## src/rtl/mem_pkg.sv

```systemverilog
// Shared types and constants for the mem_master load/store bus master.
// Contents: size_t (request size encoding), state_t (master FSM states),
// byte-lane mask constants and a request legality helper.
package mem_pkg;

  localparam int unsigned LANES     = 4;
  localparam int unsigned WORD_BITS = 32;
  localparam int unsigned CNT_BITS  = 8;

  typedef enum logic [1:0] {
    SZ_BYTE = 2'd0,
    SZ_HALF = 2'd1,
    SZ_WORD = 2'd2
  } size_t;

  typedef enum logic [1:0] {
    ST_IDLE = 2'd0,
    ST_BUS  = 2'd1,
    ST_RESP = 2'd2
  } state_t;

  localparam logic [LANES-1:0] BE_BYTE0   = 4'b0001;
  localparam logic [LANES-1:0] BE_HALF_LO = 4'b0011;
  localparam logic [LANES-1:0] BE_HALF_HI = 4'b1100;
  localparam logic [LANES-1:0] BE_WORD    = 4'b1111;

  // Natural alignment check; size 3 is never legal.
  function automatic logic req_legal(input logic [1:0] size, input logic [1:0] lo);
    case (size_t'(size))
      SZ_BYTE: return 1'b1;
      SZ_HALF: return ~lo[0];
      SZ_WORD: return (lo == 2'b00);
      default: return 1'b0;
    endcase
  endfunction

endpackage

```

## src/rtl/mem_lane_align.sv

```systemverilog
// Combinational byte-lane steering for mem_master.
// Store side: st_size/st_lane/st_wdata -> st_be (byte enables) and
//             st_data (lane-replicated store data).
// Load side:  ld_size/ld_lane/ld_signed/ld_rdata -> ld_data (lane
//             extracted, zero/sign extended to 32 bits).
module mem_lane_align
  import mem_pkg::*;
(
  input  logic [1:0]           st_size,
  input  logic [1:0]           st_lane,
  input  logic [WORD_BITS-1:0] st_wdata,
  output logic [LANES-1:0]     st_be,
  output logic [WORD_BITS-1:0] st_data,
  input  logic [1:0]           ld_size,
  input  logic [1:0]           ld_lane,
  input  logic                 ld_signed,
  input  logic [WORD_BITS-1:0] ld_rdata,
  output logic [WORD_BITS-1:0] ld_data
);

  logic [WORD_BITS-1:0] ld_shift;

  // Byte enables and store replication.
  always_comb begin
    st_be   = '0;
    st_data = st_wdata;
    case (size_t'(st_size))
      SZ_BYTE: begin
        st_be   = BE_BYTE0 << st_lane;
        st_data = {4{st_wdata[7:0]}};
      end
      SZ_HALF: begin
        st_be   = st_lane[1] ? BE_HALF_HI : BE_HALF_LO;
        st_data = {2{st_wdata[15:0]}};
      end
      SZ_WORD: st_be = BE_WORD;
      default: st_be = '0;
    endcase
  end

  // Move the addressed lane down to bit 0, then extend.
  always_comb begin
    ld_shift = ld_rdata >> {ld_lane, 3'b000};
    ld_data  = '0;
    case (size_t'(ld_size))
      SZ_BYTE: ld_data = {{24{ld_signed & ld_shift[7]}}, ld_shift[7:0]};
      SZ_HALF: ld_data = {{16{ld_signed & ld_shift[15]}}, ld_shift[15:0]};
      SZ_WORD: ld_data = ld_rdata;
      default: ld_data = '0;
    endcase
  end

endmodule

```

## src/rtl/mem_master.sv

```systemverilog
// Single-outstanding load/store master onto a waitrequest-style memory bus.
// Request side:  req_valid/req_ready handshake with req_wr, req_addr,
//                req_size, req_signed, req_wdata.
// Response side: one-cycle resp_valid pulse with resp_rdata and resp_err.
// Memory side:   mem_addr (word aligned), mem_wr_data, mem_wr_be, mem_rd,
//                mem_wr strobes, mem_rd_data, mem_waitrequest stall.
// All outputs are registered; reset is synchronous and active high.
module mem_master
  import mem_pkg::*;
#(
  parameter int unsigned ADDR_WIDTH = 32,
  parameter int unsigned DATA_WIDTH = 32,
  parameter int unsigned BE_WIDTH   = DATA_WIDTH / 8,
  parameter int unsigned TIMEOUT    = 255
) (
  input  logic                  clock,
  input  logic                  reset,
  input  logic                  req_valid,
  output logic                  req_ready,
  input  logic                  req_wr,
  input  logic [ADDR_WIDTH-1:0] req_addr,
  input  logic [1:0]            req_size,
  input  logic                  req_signed,
  input  logic [DATA_WIDTH-1:0] req_wdata,
  output logic                  resp_valid,
  output logic [DATA_WIDTH-1:0] resp_rdata,
  output logic                  resp_err,
  output logic [ADDR_WIDTH-1:0] mem_addr,
  output logic [DATA_WIDTH-1:0] mem_wr_data,
  output logic [BE_WIDTH-1:0]   mem_wr_be,
  output logic                  mem_rd,
  output logic                  mem_wr,
  input  logic [DATA_WIDTH-1:0] mem_rd_data,
  input  logic                  mem_waitrequest
);

  localparam logic [CNT_BITS-1:0] TIMEOUT_CNT = CNT_BITS'(TIMEOUT);

  state_t                state_q;
  logic [CNT_BITS-1:0]   wait_cnt_q, wait_cnt_d;
  logic [1:0]            size_q, lane_q;
  logic                  signed_q, wr_q;

  logic                  req_ready_q, resp_valid_q, resp_err_q;
  logic [DATA_WIDTH-1:0] resp_rdata_q, mem_wr_data_q;
  logic [ADDR_WIDTH-1:0] mem_addr_q;
  logic [BE_WIDTH-1:0]   mem_wr_be_q;
  logic                  mem_rd_q, mem_wr_q;

  logic                  legal_c;
  logic [LANES-1:0]      be_c;
  logic [WORD_BITS-1:0]  wdata_c, rdata_c;

  assign legal_c = req_legal(req_size, req_addr[1:0]);

  // Store steering uses the live request; load steering uses the captured one.
  mem_lane_align u_align (
    .st_size   (req_size),
    .st_lane   (req_addr[1:0]),
    .st_wdata  (req_wdata),
    .st_be     (be_c),
    .st_data   (wdata_c),
    .ld_size   (size_q),
    .ld_lane   (lane_q),
    .ld_signed (signed_q),
    .ld_rdata  (mem_rd_data),
    .ld_data   (rdata_c)
  );

  // Stall counter: counts waitrequest cycles of the current bus transfer.
  always_comb begin
    wait_cnt_d = wait_cnt_q;
    if (mem_waitrequest) wait_cnt_d = wait_cnt_q + CNT_BITS'(1);
  end

  // Master FSM with registered outputs.
  always_ff @(posedge clock) begin
    if (reset) begin
      state_q       <= ST_IDLE;
      wait_cnt_q    <= '0;
      size_q        <= '0;
      lane_q        <= '0;
      signed_q      <= 1'b0;
      wr_q          <= 1'b0;
      req_ready_q   <= 1'b0;
      resp_valid_q  <= 1'b0;
      resp_err_q    <= 1'b0;
      resp_rdata_q  <= '0;
      mem_addr_q    <= '0;
      mem_wr_data_q <= '0;
      mem_wr_be_q   <= '0;
      mem_rd_q      <= 1'b0;
      mem_wr_q      <= 1'b0;
    end else begin
      resp_valid_q <= 1'b0;
      resp_err_q   <= 1'b0;
      resp_rdata_q <= '0;
      case (state_q)
        ST_IDLE: begin
          req_ready_q <= 1'b1;
          if (req_valid && req_ready_q) begin
            req_ready_q <= 1'b0;
            if (legal_c) begin
              state_q       <= ST_BUS;
              wait_cnt_q    <= '0;
              size_q        <= req_size;
              lane_q        <= req_addr[1:0];
              signed_q      <= req_signed;
              wr_q          <= req_wr;
              mem_addr_q    <= {req_addr[ADDR_WIDTH-1:2], 2'b00};
              mem_wr_data_q <= DATA_WIDTH'(wdata_c);
              mem_wr_be_q   <= BE_WIDTH'(be_c);
              mem_rd_q      <= ~req_wr;
              mem_wr_q      <= req_wr;
            end else begin
              // Illegal request: error response without touching the bus.
              state_q      <= ST_RESP;
              resp_valid_q <= 1'b1;
              resp_err_q   <= 1'b1;
            end
          end
        end
        ST_BUS: begin
          wait_cnt_q <= wait_cnt_d;
          if (!mem_waitrequest) begin
            state_q      <= ST_RESP;
            mem_rd_q     <= 1'b0;
            mem_wr_q     <= 1'b0;
            resp_valid_q <= 1'b1;
            resp_rdata_q <= wr_q ? '0 : DATA_WIDTH'(rdata_c);
          end else if (wait_cnt_d == TIMEOUT_CNT) begin
            state_q      <= ST_RESP;
            mem_rd_q     <= 1'b0;
            mem_wr_q     <= 1'b0;
            resp_valid_q <= 1'b1;
            resp_err_q   <= 1'b1;
          end
        end
        ST_RESP: begin
          state_q     <= ST_IDLE;
          req_ready_q <= 1'b1;
        end
        default: state_q <= ST_IDLE;
      endcase
    end
  end

  assign req_ready   = req_ready_q;
  assign resp_valid  = resp_valid_q;
  assign resp_err    = resp_err_q;
  assign resp_rdata  = resp_rdata_q;
  assign mem_addr    = mem_addr_q;
  assign mem_wr_data = mem_wr_data_q;
  assign mem_wr_be   = mem_wr_be_q;
  assign mem_rd      = mem_rd_q;
  assign mem_wr      = mem_wr_q;

endmodule

```

## config.mk

```make
export PLATFORM = ihp-sg13g2
export DESIGN_NAME = mem_master
export DESIGN_NICKNAME = d
export VERILOG_FILES = /design/src/rtl/mem_pkg.sv /design/src/rtl/mem_lane_align.sv /design/src/rtl/mem_master.sv
export SDC_FILE = /design/constraint.sdc
export NUM_CORES = 1
export LEC_CHECK = 0
export ABC_AREA = 1
export ABC_CLOCK_PERIOD_IN_PS = 2100
export BUFFER_PORTS_ARGS = -buffer_cell sg13g2_buf_2
export CAP_MARGIN = 20
export CORE_AREA = 20 20 195 146
export CTS_CLUSTER_SIZE = 6
export DETAILED_ROUTE_END_ITERATION = 6
export DIE_AREA = 0 0 215 166
export GPL_ROUTABILITY_DRIVEN = 0
export PLACE_DENSITY_LB_ADDON = 0.12
export SLEW_MARGIN = 30
export SYNTH_ARGS = -nofsm -noshare
export SYNTH_HDL_FRONTEND = slang
export SYNTH_SLANG_ARGS = --single-unit
```

## constraint.sdc

```tcl
create_clock -name clock -period 2.1 [get_ports clock]
set_input_delay 0.42 -clock clock [delete_from_list [all_inputs] [get_ports clock]]
set_output_delay 0.42 -clock clock [all_outputs]
set_load 0.1 [all_outputs]
```

==> results of run 1 <==
## cells in the mapped netlist (all sizes together)
cell type / n / area [sq um]
tielo: 1 / 7.26
o21ai: 108 / 980
and2: 1 / 9.07
nor2: 27 / 207
tiehi: 1 / 7.26
inv: 89 / 501
buf: 49 / 504
dfrbpq: 119 / 5830
nand2b: 3 / 27.2
a221oi: 7 / 102
xnor2: 2 / 29.0
nor3: 14 / 178
a21oi: 160 / 1470
nand2: 52 / 406
nand3: 16 / 145
a22oi: 8 / 86.8
nor2b: 6 / 54.4
and3: 3 / 38.1
nand3b: 1 / 12.7
## kinds of logic after synthesis
| family | Yosys count | synth area share |
|---|---|---|
| xor+xnor | 2 | 0.00274 |
| compound gates | 283 | 0.249 |
| other cells | 2 | 0.00137 |
| buf+inv | 138 | 0.0949 |
| simple gates | 123 | 0.102 |
| flops | 119 | 0.550 |
## worst max-delay path, cell delays in order, from the launching register on
cell and delay, ps:
sg13g2_dfrbpq_1 210, sg13g2_nand2_1 110, sg13g2_nor2_1 100, sg13g2_nand2_2 80, sg13g2_nor2_2 200, sg13g2_buf_1 200, sg13g2_buf_1 150, sg13g2_buf_1 160
sg13g2_o21ai_1 90, sg13g2_a21oi_1 90
## through the flow
stage                     instance area, sq um  utilization  worst slack [ps]
after floorplan                          11500            -               753
after global placement                   13300        0.630               335
after detailed placement                 13300        0.630               243
after CTS                                14900        0.703               589
after global routing                     14900        0.703               470
final                                    14900        0.703               565
## layout make-up
type / instances / share of cell area
clock buffers: 49 / 0.101
clock inverters: 9 / 0.00330
inverters: 89 / 0.0337
multi-input cells: 408 / 0.252
flip-flops and latches: 119 / 0.392
tie cells: 121 / 0.0591
repair buffers: 274 / 0.159
## power by group through the flow
| stage | registers (mW) | clock network (mW) | logic, mW |
|---|---|---|---|
| 2_1_floorplan | 3.49 | 0 | 0.240 |
| 3_3_place_gp | 3.24 | 0 | 0.675 |
| 6_report | 3.22 | 3.16 | 0.691 |
| 4_1_cts | 3.22 | 3.19 | 0.685 |
| 5_1_grt | 3.22 | 3.31 | 0.742 |
| 3_5_place_dp | 3.24 | 0 | 0.680 |
## registers in the layout, summed over array words and instances, names as in the netlist, 2 cells and up
register     flops
state_q          2
lane_q           2
wait_cnt_q       8
mem_wr_be        4
mem_wr_data     32
size_q           2
mem_addr        30
resp_rdata      32
## path summary, 6_finish.rpt
| kind | to | depth (start not counted) | slack (ps) |
|---|---|---|---|
| setup / recovery | mem_addr[14] | 9 | 560 |
| hold / removal | mem_addr[6] | 3 | 210 |
| setup reg to reg | mem_addr[14] | 9 | 560 |
| hold reg to reg | mem_wr_be[1] | 2 | 290 |
## routing by layer
layer / share of wire / GRT usage
Metal2: 0.51 / 0.230
Metal3: 0.47 / 0.163
Metal4: 0.018 / 0.000122
Metal5: 0.00058 / 0
==> impl_metrics.csv, run 1 <==
group,metric,value,unit
outcome,status,"complete, but fails checks",
outcome,failed_checks,"fanout limit",
clock_network,cts_setup_buffers,0,
pwr,comb_power_share,0.098,
sta,setup_total_negative_slack,0,ps
floorplanning,boundaryPins,209,
finish,leading_cell_types_in_the_layout_fill_and_taps_excluded,"206 x sg13g2_buf_2, 157 x sg13g2_a21oi_1, 119 x sg13g2_dfrbpq_1, 119 x sg13g2_tiehi, 108 x sg13g2_o21ai_1",
global_route,grt_antenna_before_repair,0,
synthesis,netlist_instances,667,
placement,io_buffer_count,206,
pwr,internal_power,5.62,mW
clock_network,cts_buffer_depth,3,
critical_path,worst_ep_required_time,2330,ps
drt,metal3_length,12.2,mm
floorplanning,tap_cells,0,
finish,areaGrowthSynthToFinish,40.4,%
drt,detail_route.iter0.violations,294,
synthesis,synth_seq_area_share,0.550,
global_route,grt_pass1_vias,5812,
drt,antenna_left,0,
critical_path,critPathLaunchType,"register",
global_route,remaining_overflow_grt,0,
drt,wl,26.1,mm
drt,detailed_router_iteration_count_before_antenna_repair,4,
floorplanning,dieHeight,166,microns
synthesis,synthesis.area,10600,sq um
drt,vias,5680,
placement,place.detailed.instances,1011,
global_route,grt_max_degree,17,
placement,sum_of_net_half_perimeters_after_detailed_placement,20.5,mm
clock_network,clk_pin_slew,30,ps
finish,final_layout_size_suffix_gt1_frac,0.262,
floorplanning,number_of_standard_cell_rows_in_the_floorplan,32,
hold_path,hp-class,"in2reg",
critical_path,arrival,1770,ps
drt,route.layer.metal2.wl,13.4,mm
synthesis,yosysUniqueCellTypes,28,
sta,rsz_0062_raised_after_global_routing,"no",
finish,antennaDiodeCount,0,
pwr,totalPowerFinal,7.07,mW
clock_network,tritoncts,"built",
drt,routed_wire_length_per_instance,24.4,microns
pwr,power_density,476,nW/um^2
critical_path,critPathLaunch,"req_ready",
pwr,power_switching_share,0.205,
clock_network,htreeDepth,5,
pwr,total_switching_power,1.45,mW
finish,fillerInstances,1055,
critical_path,worstSetupEndpointType,"register",
sta,report.final.hold_viol_count,0,
sta,drv_fanout,1,
clock_network,clock_sinks,119,
pwr,power.leakage,485,nW
critical_path,worst-path-max-fanout,8,
clock_network,cts_buffers,49,
sta,layout_min_cycle_time,1540,ps
pwr,seq_power_share,0.455,
pwr,peakVddDrop,7.45,mV
clock_network,count_of_hold_buffers_inserted_by_post_cts_repair,0,
finish,final_common_cell,"sg13g2_buf_2",
sta,clock_skew,16.7,ps
drt,route.detailed.drc,0,
flow_run,drv_cap,0,
sta,fmaxAchievable,651,MHz
clock_network,clockRootBuffer,"sg13g2_buf_8",
synthesis,yosys_warnings,1,
finish,final_cell_count_no_fill,1069,
sta,finalSetupViolCount,0,
floorplanning,die_x,215,microns
floorplanning,design.die.area,35700,sq um
synthesis,avgSynthCellArea,15.9,sq um
sta,final.hold.worst_slack,214,ps
sta,slew_headroom,0.834,
clock_network,clock_insertion_delay_at_the_later_pin_of_the_skew_report,370,ps
global_route,gr-usage-all-layers,0.0967,
sta,timing.final.max_slew_violations,0,
sta,worst-slew-pin-transition,415,ps
clock_network,post_cts_resize_count,0,
drt,dr_wl_metal4,476,microns
synthesis,register_bit_count_reported_by_yosys,119,
sta,post-route-period-util,0.731,
floorplanning,fp.coreArea,21100,sq um
finish,design.final.nets,1166,
critical_path,rr_startpoint,"req_ready",
finish,multiInputGateArea,3740,sq um
floorplanning,initial_core_util,0.501,
global_route,grt_first_pass_wirelength,39.4,mm
pwr,clock_power_share,0.447,
hold_path,hold_start,"req_addr[6]",
drt,detail_route.vias_per_cell,5.31,
critical_path,kind_of_critical_path,"reg2reg",
finish,ff_latch_area,5830,sq um
No activity file was read; power rests on OpenSTA's default activity.
==> run 2, diff against run 1 <==
ABC_AREA = 0   (was 1)
ABC_CLOCK_PERIOD_IN_PS = 1250   (was 2100)
CORE_AREA = 20 20 206 153   (was 20 20 195 146)
DIE_AREA = 0 0 226 173   (was 0 0 215 166)
clock period = 1.25 ns   (was 2.1 ns; I/O delays follow)
==> run 2 against run 1 <==
Net effect:
- critical path type unchanged
- worst hold slack got worse by 150 ps
- routed wire length increased by 7.9%
- sequential power increased by 66%
- critical endpoint is now resp_rdata[30]
- the run still ends with fanout limit unresolved
- combinational power increased by 48%
- fmax increased by 30%
- total power increased by 65%
==> impl_metrics.csv, run 2 <==
group,metric,value,unit
finish,design.final.nets,1146,
global_route,grt_first_pass_wirelength,42.5,mm
sta,drv_fanout,1,
drt,vias,5575,
clock_network,clockRootBuffer,"sg13g2_buf_8",
floorplanning,design.die.area,39100,sq um
synthesis,synth.area.top_cells,"sg13g2_dfrbpq_1 51%, sg13g2_a21oi_1 7.6%, sg13g2_nand2_1 6.4%, sg13g2_nand2_2 3.2%, sg13g2_mux2_1 2.7%",
synthesis,synth.most_common_cell,"sg13g2_dfrbpq_1",
critical_path,critPathLaunchType,"register",
floorplanning,die_x,226,microns
pwr,seq_power_share,0.457,
drt,antenna_left,0,
synthesis,yosysUniqueCellTypes,36,
critical_path,kind_of_critical_path,"reg2reg",
synthesis,avgSynthCellArea,17.8,sq um
synthesis,synth_seq_area_share,0.511,
drt,detail_route.vias_per_cell,5.31,
drt,wl,28.1,mm
synthesis,synth_largest_area_cell,"sg13g2_dfrbpq_1",
placement,io_buffer_count,206,
pwr,power_switching_share,0.191,
pwr,power_density,746,nW/um^2
floorplanning,dieHeight,173,microns
drt,route.detailed.drc,0,
floorplanning,initial_core_util,0.478,
sta,rsz_0062_raised_after_global_routing,"yes",
finish,final_cell_count_no_fill,1049,
global_route,gr-usage-all-layers,0.0941,
global_route,grt_pass1_vias,5840,
pwr,comb_power_share,0.088,
clock_network,clock_insertion_delay_at_the_later_pin_of_the_skew_report,360,ps
finish,leading_cell_types_in_the_layout_fill_and_taps_excluded,"223 x sg13g2_buf_2, 119 x sg13g2_tiehi, 118 x sg13g2_dfrbpq_1",
hold_path,hp-class,"in2reg",
finish,fillerInstances,1191,
drt,metal3_length,11.6,mm
finish,final_common_cell,"sg13g2_buf_2",
critical_path,worstSetupEndpointType,"register",
sta,report.final.hold_viol_count,0,
clock_network,clk_pin_slew,20,ps
floorplanning,boundaryPins,209,
clock_network,count_of_hold_buffers_inserted_by_post_cts_repair,0,
sta,final.hold.worst_slack,62.3,ps
flow_run,drv_cap,0,
critical_path,arrival,1410,ps
synthesis,netlist_instances,639,
drt,dr_wl_metal4,900,microns
synthesis,register_bit_count_reported_by_yosys,119,
critical_path,critical_path.max_stage_delay,280,ps
finish,post-route-util,0.655,
sta,worst-slew-pin-transition,338,ps
outcome,failed_checks,"fanout limit",
floorplanning,fp.coreArea,23900,sq um
critical_path,rr_startpoint,"lane_q[1]",
pwr,internal_power,9.43,mW
finish,final_layout_size_suffix_gt1_frac,0.347,
floorplanning,tap_cells,0,
placement,sum_of_net_half_perimeters_after_detailed_placement,22.8,mm
sta,layout_min_cycle_time,1180,ps
outcome,status,"complete, but fails checks",
critical_path,worst-path-max-fanout,8,
sta,finalSetupViolCount,0,
pwr,clock_power_share,0.455,
sta,fmaxAchievable,850,MHz
sta,post-route-period-util,0.942,
critical_path,worst_path_max_delay_cell,"sg13g2_dfrbpq_1",
clock_network,cts_buffers,49,
finish,areaGrowthSynthToFinish,37.1,%
critical_path,critPathLaunch,"lane_q[1]",
sta,clock_skew,6.16,ps
synthesis,post_synth_most_frequent_cells,"119 x sg13g2_dfrbpq_1, 100 x sg13g2_nand2_1, 96 x sg13g2_a21oi_1",
pwr,peakVddDrop,18.1,mV
floorplanning,number_of_standard_cell_rows_in_the_floorplan,34,
clock_network,htreeDepth,5,
hold_path,hold_start,"req_addr[25]",
finish,antennaDiodeCount,0,
global_route,grt_antenna_before_repair,0,
synthesis,synth_ff_type,"sg13g2_dfrbpq_1",
synthesis,synthesis.area,11400,sq um
clock_network,tritoncts,"built",
drt,detailed_router_iteration_count_before_antenna_repair,4,
critical_path,worst_ep_required_time,1480,ps
pwr,total_switching_power,2.23,mW
pwr,power.leakage,626,nW
drt,route.layer.metal2.wl,15.6,mm
drt,detail_route.iter0.violations,235,
critical_path,cp_cell_sequence,"nor2b_2 -> a22oi_1 -> nand2b_1 -> a21oi_2 -> buf_1 -> a21o_1",
synthesis,yosys_warnings,1,
clock_network,clock_sinks,119,
finish,design_area_final,15600,sq um
sta,timing.final.max_slew_violations,0,
global_route,remaining_overflow_grt,0,
drt,routed_wire_length_per_instance,26.8,microns
global_route,grt_max_degree,17,
synthesis,synth_top_area_frac,0.511,
placement,place.detailed.instances,988,
clock_network,cts_buffer_depth,3,
placement,placed_cell_area,14100,sq um
sta,slew_headroom,0.865,
-- run 2: stage by stage --
step	worst slack, ps	TNS (ps)	total power, mW
floorplan	75.2	0	6.09
global placement	-2.77	-4.16	6.35
detailed placement	-43.2	-785	6.37
CTS	45.9	0	11.7
global route	-27.1	-116	12.0
finish	73.0	0	11.7
-- run 2: final cells by class --
cell class / instances / area (sq um) / share of cell area
Sequential cell: 119 / 5830 / 0.373
Timing Repair Buffer: 288 / 2680 / 0.172
Clock buffer: 49 / 1500 / 0.0962
Inverter: 7 / 39.9 / 0.00255
Tie cell: 121 / 878 / 0.0561
Clock inverter: 9 / 49.0 / 0.00313
Multi-Input combinational cell: 456 / 4660 / 0.298
-- run 2: final timing paths --
path | cells past startpoint | slack [ps] | to
max | 6 | 70 | resp_rdata[30]
min | 3 | 60 | mem_addr[25]
max reg2reg | 6 | 70 | resp_rdata[30]
min reg2reg | 2 | 300 | mem_addr[4]
-- run 2: cell families (layout without fill, tap and decap cells) --
| group | Yosys count | count (layout) | synth area share |
|---|---|---|---|
| mux | 25 | 25 | 0.0538 |
| simple gates | 274 | 274 | 0.220 |
| flops | 119 | 119 | 0.511 |
| xor+xnor | 2 | 2 | 0.00255 |
| buf+inv | 62 | 353 | 0.0794 |
| other cells | 2 | 121 | 0.00127 |
| compound gates | 155 | 155 | 0.132 |
-- run 2: routing by layer --
| layer | vias to the layer above | track usage | share of wire |
|---|---|---|---|
| Metal3 | 141 | 0.141 | 0.41 |
| Metal4 | 0 | 0.00278 | 0.032 |
| Metal5 | - | 0 | 0 |
| Metal2 | 2487 | 0.244 | 0.56 |
| Metal1 | 2947 | - | - |
-- run 2: worst max-delay path: cells and delay by family (launching register included) --
family          cells  cell delay [ps]
compound gates      3              320
buf+inv             1              150
flops               1              280
simple gates        2              310
-- run 2: repair_timing --
item / CTS / global route
setup endpoints to repair: 0 / 19
setup buffers: 0 / 3
resized for setup: 0 / 4
-- run 2: power by group through the flow --
| stage | sequential [mW] | clock, mW | combinational (mW) |
|---|---|---|---|
| 6_report | 5.33 | 5.31 | 1.02 |
| 5_1_grt | 5.34 | 5.56 | 1.09 |
| 4_1_cts | 5.33 | 5.36 | 1.01 |
| 3_5_place_dp | 5.37 | 0 | 1.00 |
| 3_3_place_gp | 5.37 | 0 | 0.985 |
| 2_1_floorplan | 5.65 | 0 | 0.444 |
==> run 3, diff against run 2 <==
ABC_CLOCK_PERIOD_IN_PS = 1200   (was 1250)
CORE_AREA = 20 20 202 151   (was 20 20 206 153)
DIE_AREA = 0 0 222 171   (was 0 0 226 173)
clock period = 1.2 ns   (was 1.25 ns; I/O delays follow)
==> run 3 against run 2 <==
Net effect:
- the flow still finishes with violations (fanout limit)
- combinational power rose by 7%
- flip-flop and latch count did not move
- worst hold slack got worse by 8.7 ps
- first-iteration DRC count rose by 22%
- worst setup slack got worse by 20 ps
- critical path depth fell by 1
- final cell count rose by 1.7%
- cell area rose by 1.6%
- register-to-register slack got worse by 20 ps
- via count rose by 2.5%
- clock power rose by 4.0%
- sequential power rose by 4.3%
- largest power group unchanged
==> impl_metrics.csv, run 3 (synthesized netlist as in run 2, its figures left out) <==
group,metric,value,unit
outcome,status,"complete, but fails checks",
outcome,failed_checks,"fanout limit",
drt,route.layer.metal2.wl,15.5,mm
finish,ff_latch_area,5840,sq um
placement,place.detailed.instances,1001,
pwr,peakVddDrop,9.79,mV
finish,areaGrowthSynthToFinish,39.4,%
pwr,power.leakage,541,nW
sta,final.hold.worst_slack,53.6,ps
drt,detail_route.vias_per_cell,5.35,
critical_path,critical-path-top-delay-family,"compound AO/OA/AOI/OAI gates",
hold_path,hp-class,"in2reg",
placement,placed_cell_area,14100,sq um
global_route,gr-usage-all-layers,0.101,
clock_network,clock_insertion_delay_at_the_later_pin_of_the_skew_report,360,ps
clock_network,clock_sinks,119,
drt,detail_route.iter0.violations,287,
global_route,grt_max_degree,17,
sta,setup_total_negative_slack,0,ps
sta,finalSetupViolCount,0,
drt,route.detailed.drc,0,
finish,design.final.nets,1163,
finish,final_layout_size_suffix_gt1_frac,0.350,
critical_path,worst-path-max-fanout,5,
finish,antennaDiodeCount,0,
floorplanning,tap_cells,0,
critical_path,worst_ep_required_time,1430,ps
finish,design_area_final,15900,sq um
sta,timing.final.max_slew_violations,0,
critical_path,worstSetupEndpointType,"register",
global_route,grt_util_metal2,0.254,
sta,fmaxAchievable,872,MHz
critical_path,kind_of_critical_path,"reg2reg",
sta,worst-slew-pin-transition,309,ps
global_route,globalRoutemetal4Util,0.00188,
critical_path,arrival,1370,ps
finish,final_common_cell,"sg13g2_buf_2",
clock_network,tritoncts,"built",
floorplanning,fp.coreArea,22600,sq um
critical_path,critPathLaunchType,"register",
sta,postLayoutSetupSlackWorst,53.2,ps
global_route,grt_first_pass_wirelength,43.7,mm
critical_path,rr_worst_depth,5,
critical_path,critical_path.max_stage_delay,200,ps
clock_network,cts_buffer_depth,3,
drt,wl,28.7,mm
critical_path,worstPathBufferInverterCount,0,
global_route,remaining_overflow_grt,0,
drt,dr_wl_metal4,639,microns
finish,final_cell_count_no_fill,1067,
critical_path,cp_cell_sequence,"nand3b_1 -> a21oi_2 -> o21ai_1 -> or3_1 -> a21oi_1",
clock_network,cts_buffers,49,
clock_network,clk_pin_slew,20,ps
floorplanning,die_x,222,microns
floorplanning,dieHeight,171,microns
placement,pre_cts_slack,-95.8,ps
drt,routed_wire_length_per_instance,26.9,microns
clock_network,count_of_hold_buffers_inserted_by_post_cts_repair,0,
finish,multiInputGateArea,4670,sq um
hold_path,worstHoldPathCells,3,
drt,detailed_router_iteration_count_before_antenna_repair,4,
sta,layout_min_cycle_time,1150,ps
placement,io_buffer_count,206,
placement,sum_of_net_half_perimeters_after_detailed_placement,23.2,mm
sta,rsz_0062_raised_after_global_routing,"yes",
sta,post-route-period-util,0.956,
drt,metal3_length,12.5,mm
global_route,globalRoutemetal3Util,0.160,
global_route,grt_pass1_vias,6112,
clock_network,htreeDepth,5,
drt,vias,5713,
floorplanning,design.die.area,38000,sq um
global_route,grt_antenna_before_repair,0,
pwr,power_density,765,nW/um^2
floorplanning,boundaryPins,209,
global_route,grt_most_used_layer,"Metal2",
critical_path,worst_path_max_delay_cell,"sg13g2_dfrbpq_2",
sta,slew_headroom,0.877,
sta,drv_fanout,1,
critical_path,crit_cells,5,
sta,clock_skew,6.32,ps
drt,antenna_left,0,
flow_run,drv_cap,0,
sta,report.final.hold_viol_count,0,
floorplanning,number_of_standard_cell_rows_in_the_floorplan,33,
floorplanning,initial_core_util,0.504,
clock_network,clockRootBuffer,"sg13g2_buf_8",
finish,fillerInstances,1063,
finish,leading_cell_types_in_the_layout_fill_and_taps_excluded,"218 x sg13g2_buf_2, 119 x sg13g2_tiehi, 115 x sg13g2_dfrbpq_1",
## run 3: cell count changes in the layout (fill, tap and decap cells not counted), moves of 3 or more
cell,change
sg13g2_buf_1,+16
sg13g2_buf_8,+7
sg13g2_buf_2,-5
sg13g2_dfrbpq_1,-3
sg13g2_dfrbpq_2,+3
sg13g2_nand2_1,-3
sg13g2_nand2_2,+3
## run 3: final timing paths
kind | from | end | slack (ps)
max reg2reg | state_q[1] | wait_cnt_q[7] | 50
min reg2reg | mem_addr[23] | mem_addr[23] | 300
min | req_addr[5] | mem_addr[5] | 50
max | state_q[1] | wait_cnt_q[7] | 50
## run 3: cell type report
cell class / instances / area share
Sequential cell: 119 / 0.367
Tie cell: 121 / 0.0552
Inverter: 7 / 0.00251
Timing Repair Buffer: 305 / 0.183
Clock inverter: 9 / 0.00308
Multi-Input combinational cell: 456 / 0.294
Clock buffer: 50 / 0.0951
## run 3: power by group
group          total, mW  internal (mW)  switching (mW)
clock network       5.52           3.97            1.55
logic               1.09          0.364           0.725
registers           5.56           5.51          0.0448
## run 3: metrics by stage
stage                     power (mW)  utilization
after floorplan                 6.34            -
after global placement          6.63        0.625
after detailed placement        6.65        0.625
after CTS                       12.2        0.694
after global routing            12.5        0.703
final                           12.2        0.703
## run 3: worst register-to-register path, stage by stage, from the launching register on
cell	delay [ps]
sg13g2_dfrbpq_2	200
sg13g2_nand3b_1	200
sg13g2_a21oi_2	180
sg13g2_o21ai_1	160
sg13g2_or3_1	170
sg13g2_a21oi_1	90
## run 3: routing by layer
layer,share of wire,vias to the layer above
Metal5,0,-
Metal4,0.022,0
Metal3,0.44,95
Metal2,0.54,2640
Metal1,-,2978
## run 3: repair_timing
action                     in CTS  in global routing
setup buffers                   0                  7
pin swaps                       0                  6
gates resized for setup         2                 27
setup endpoints to repair       6                 78
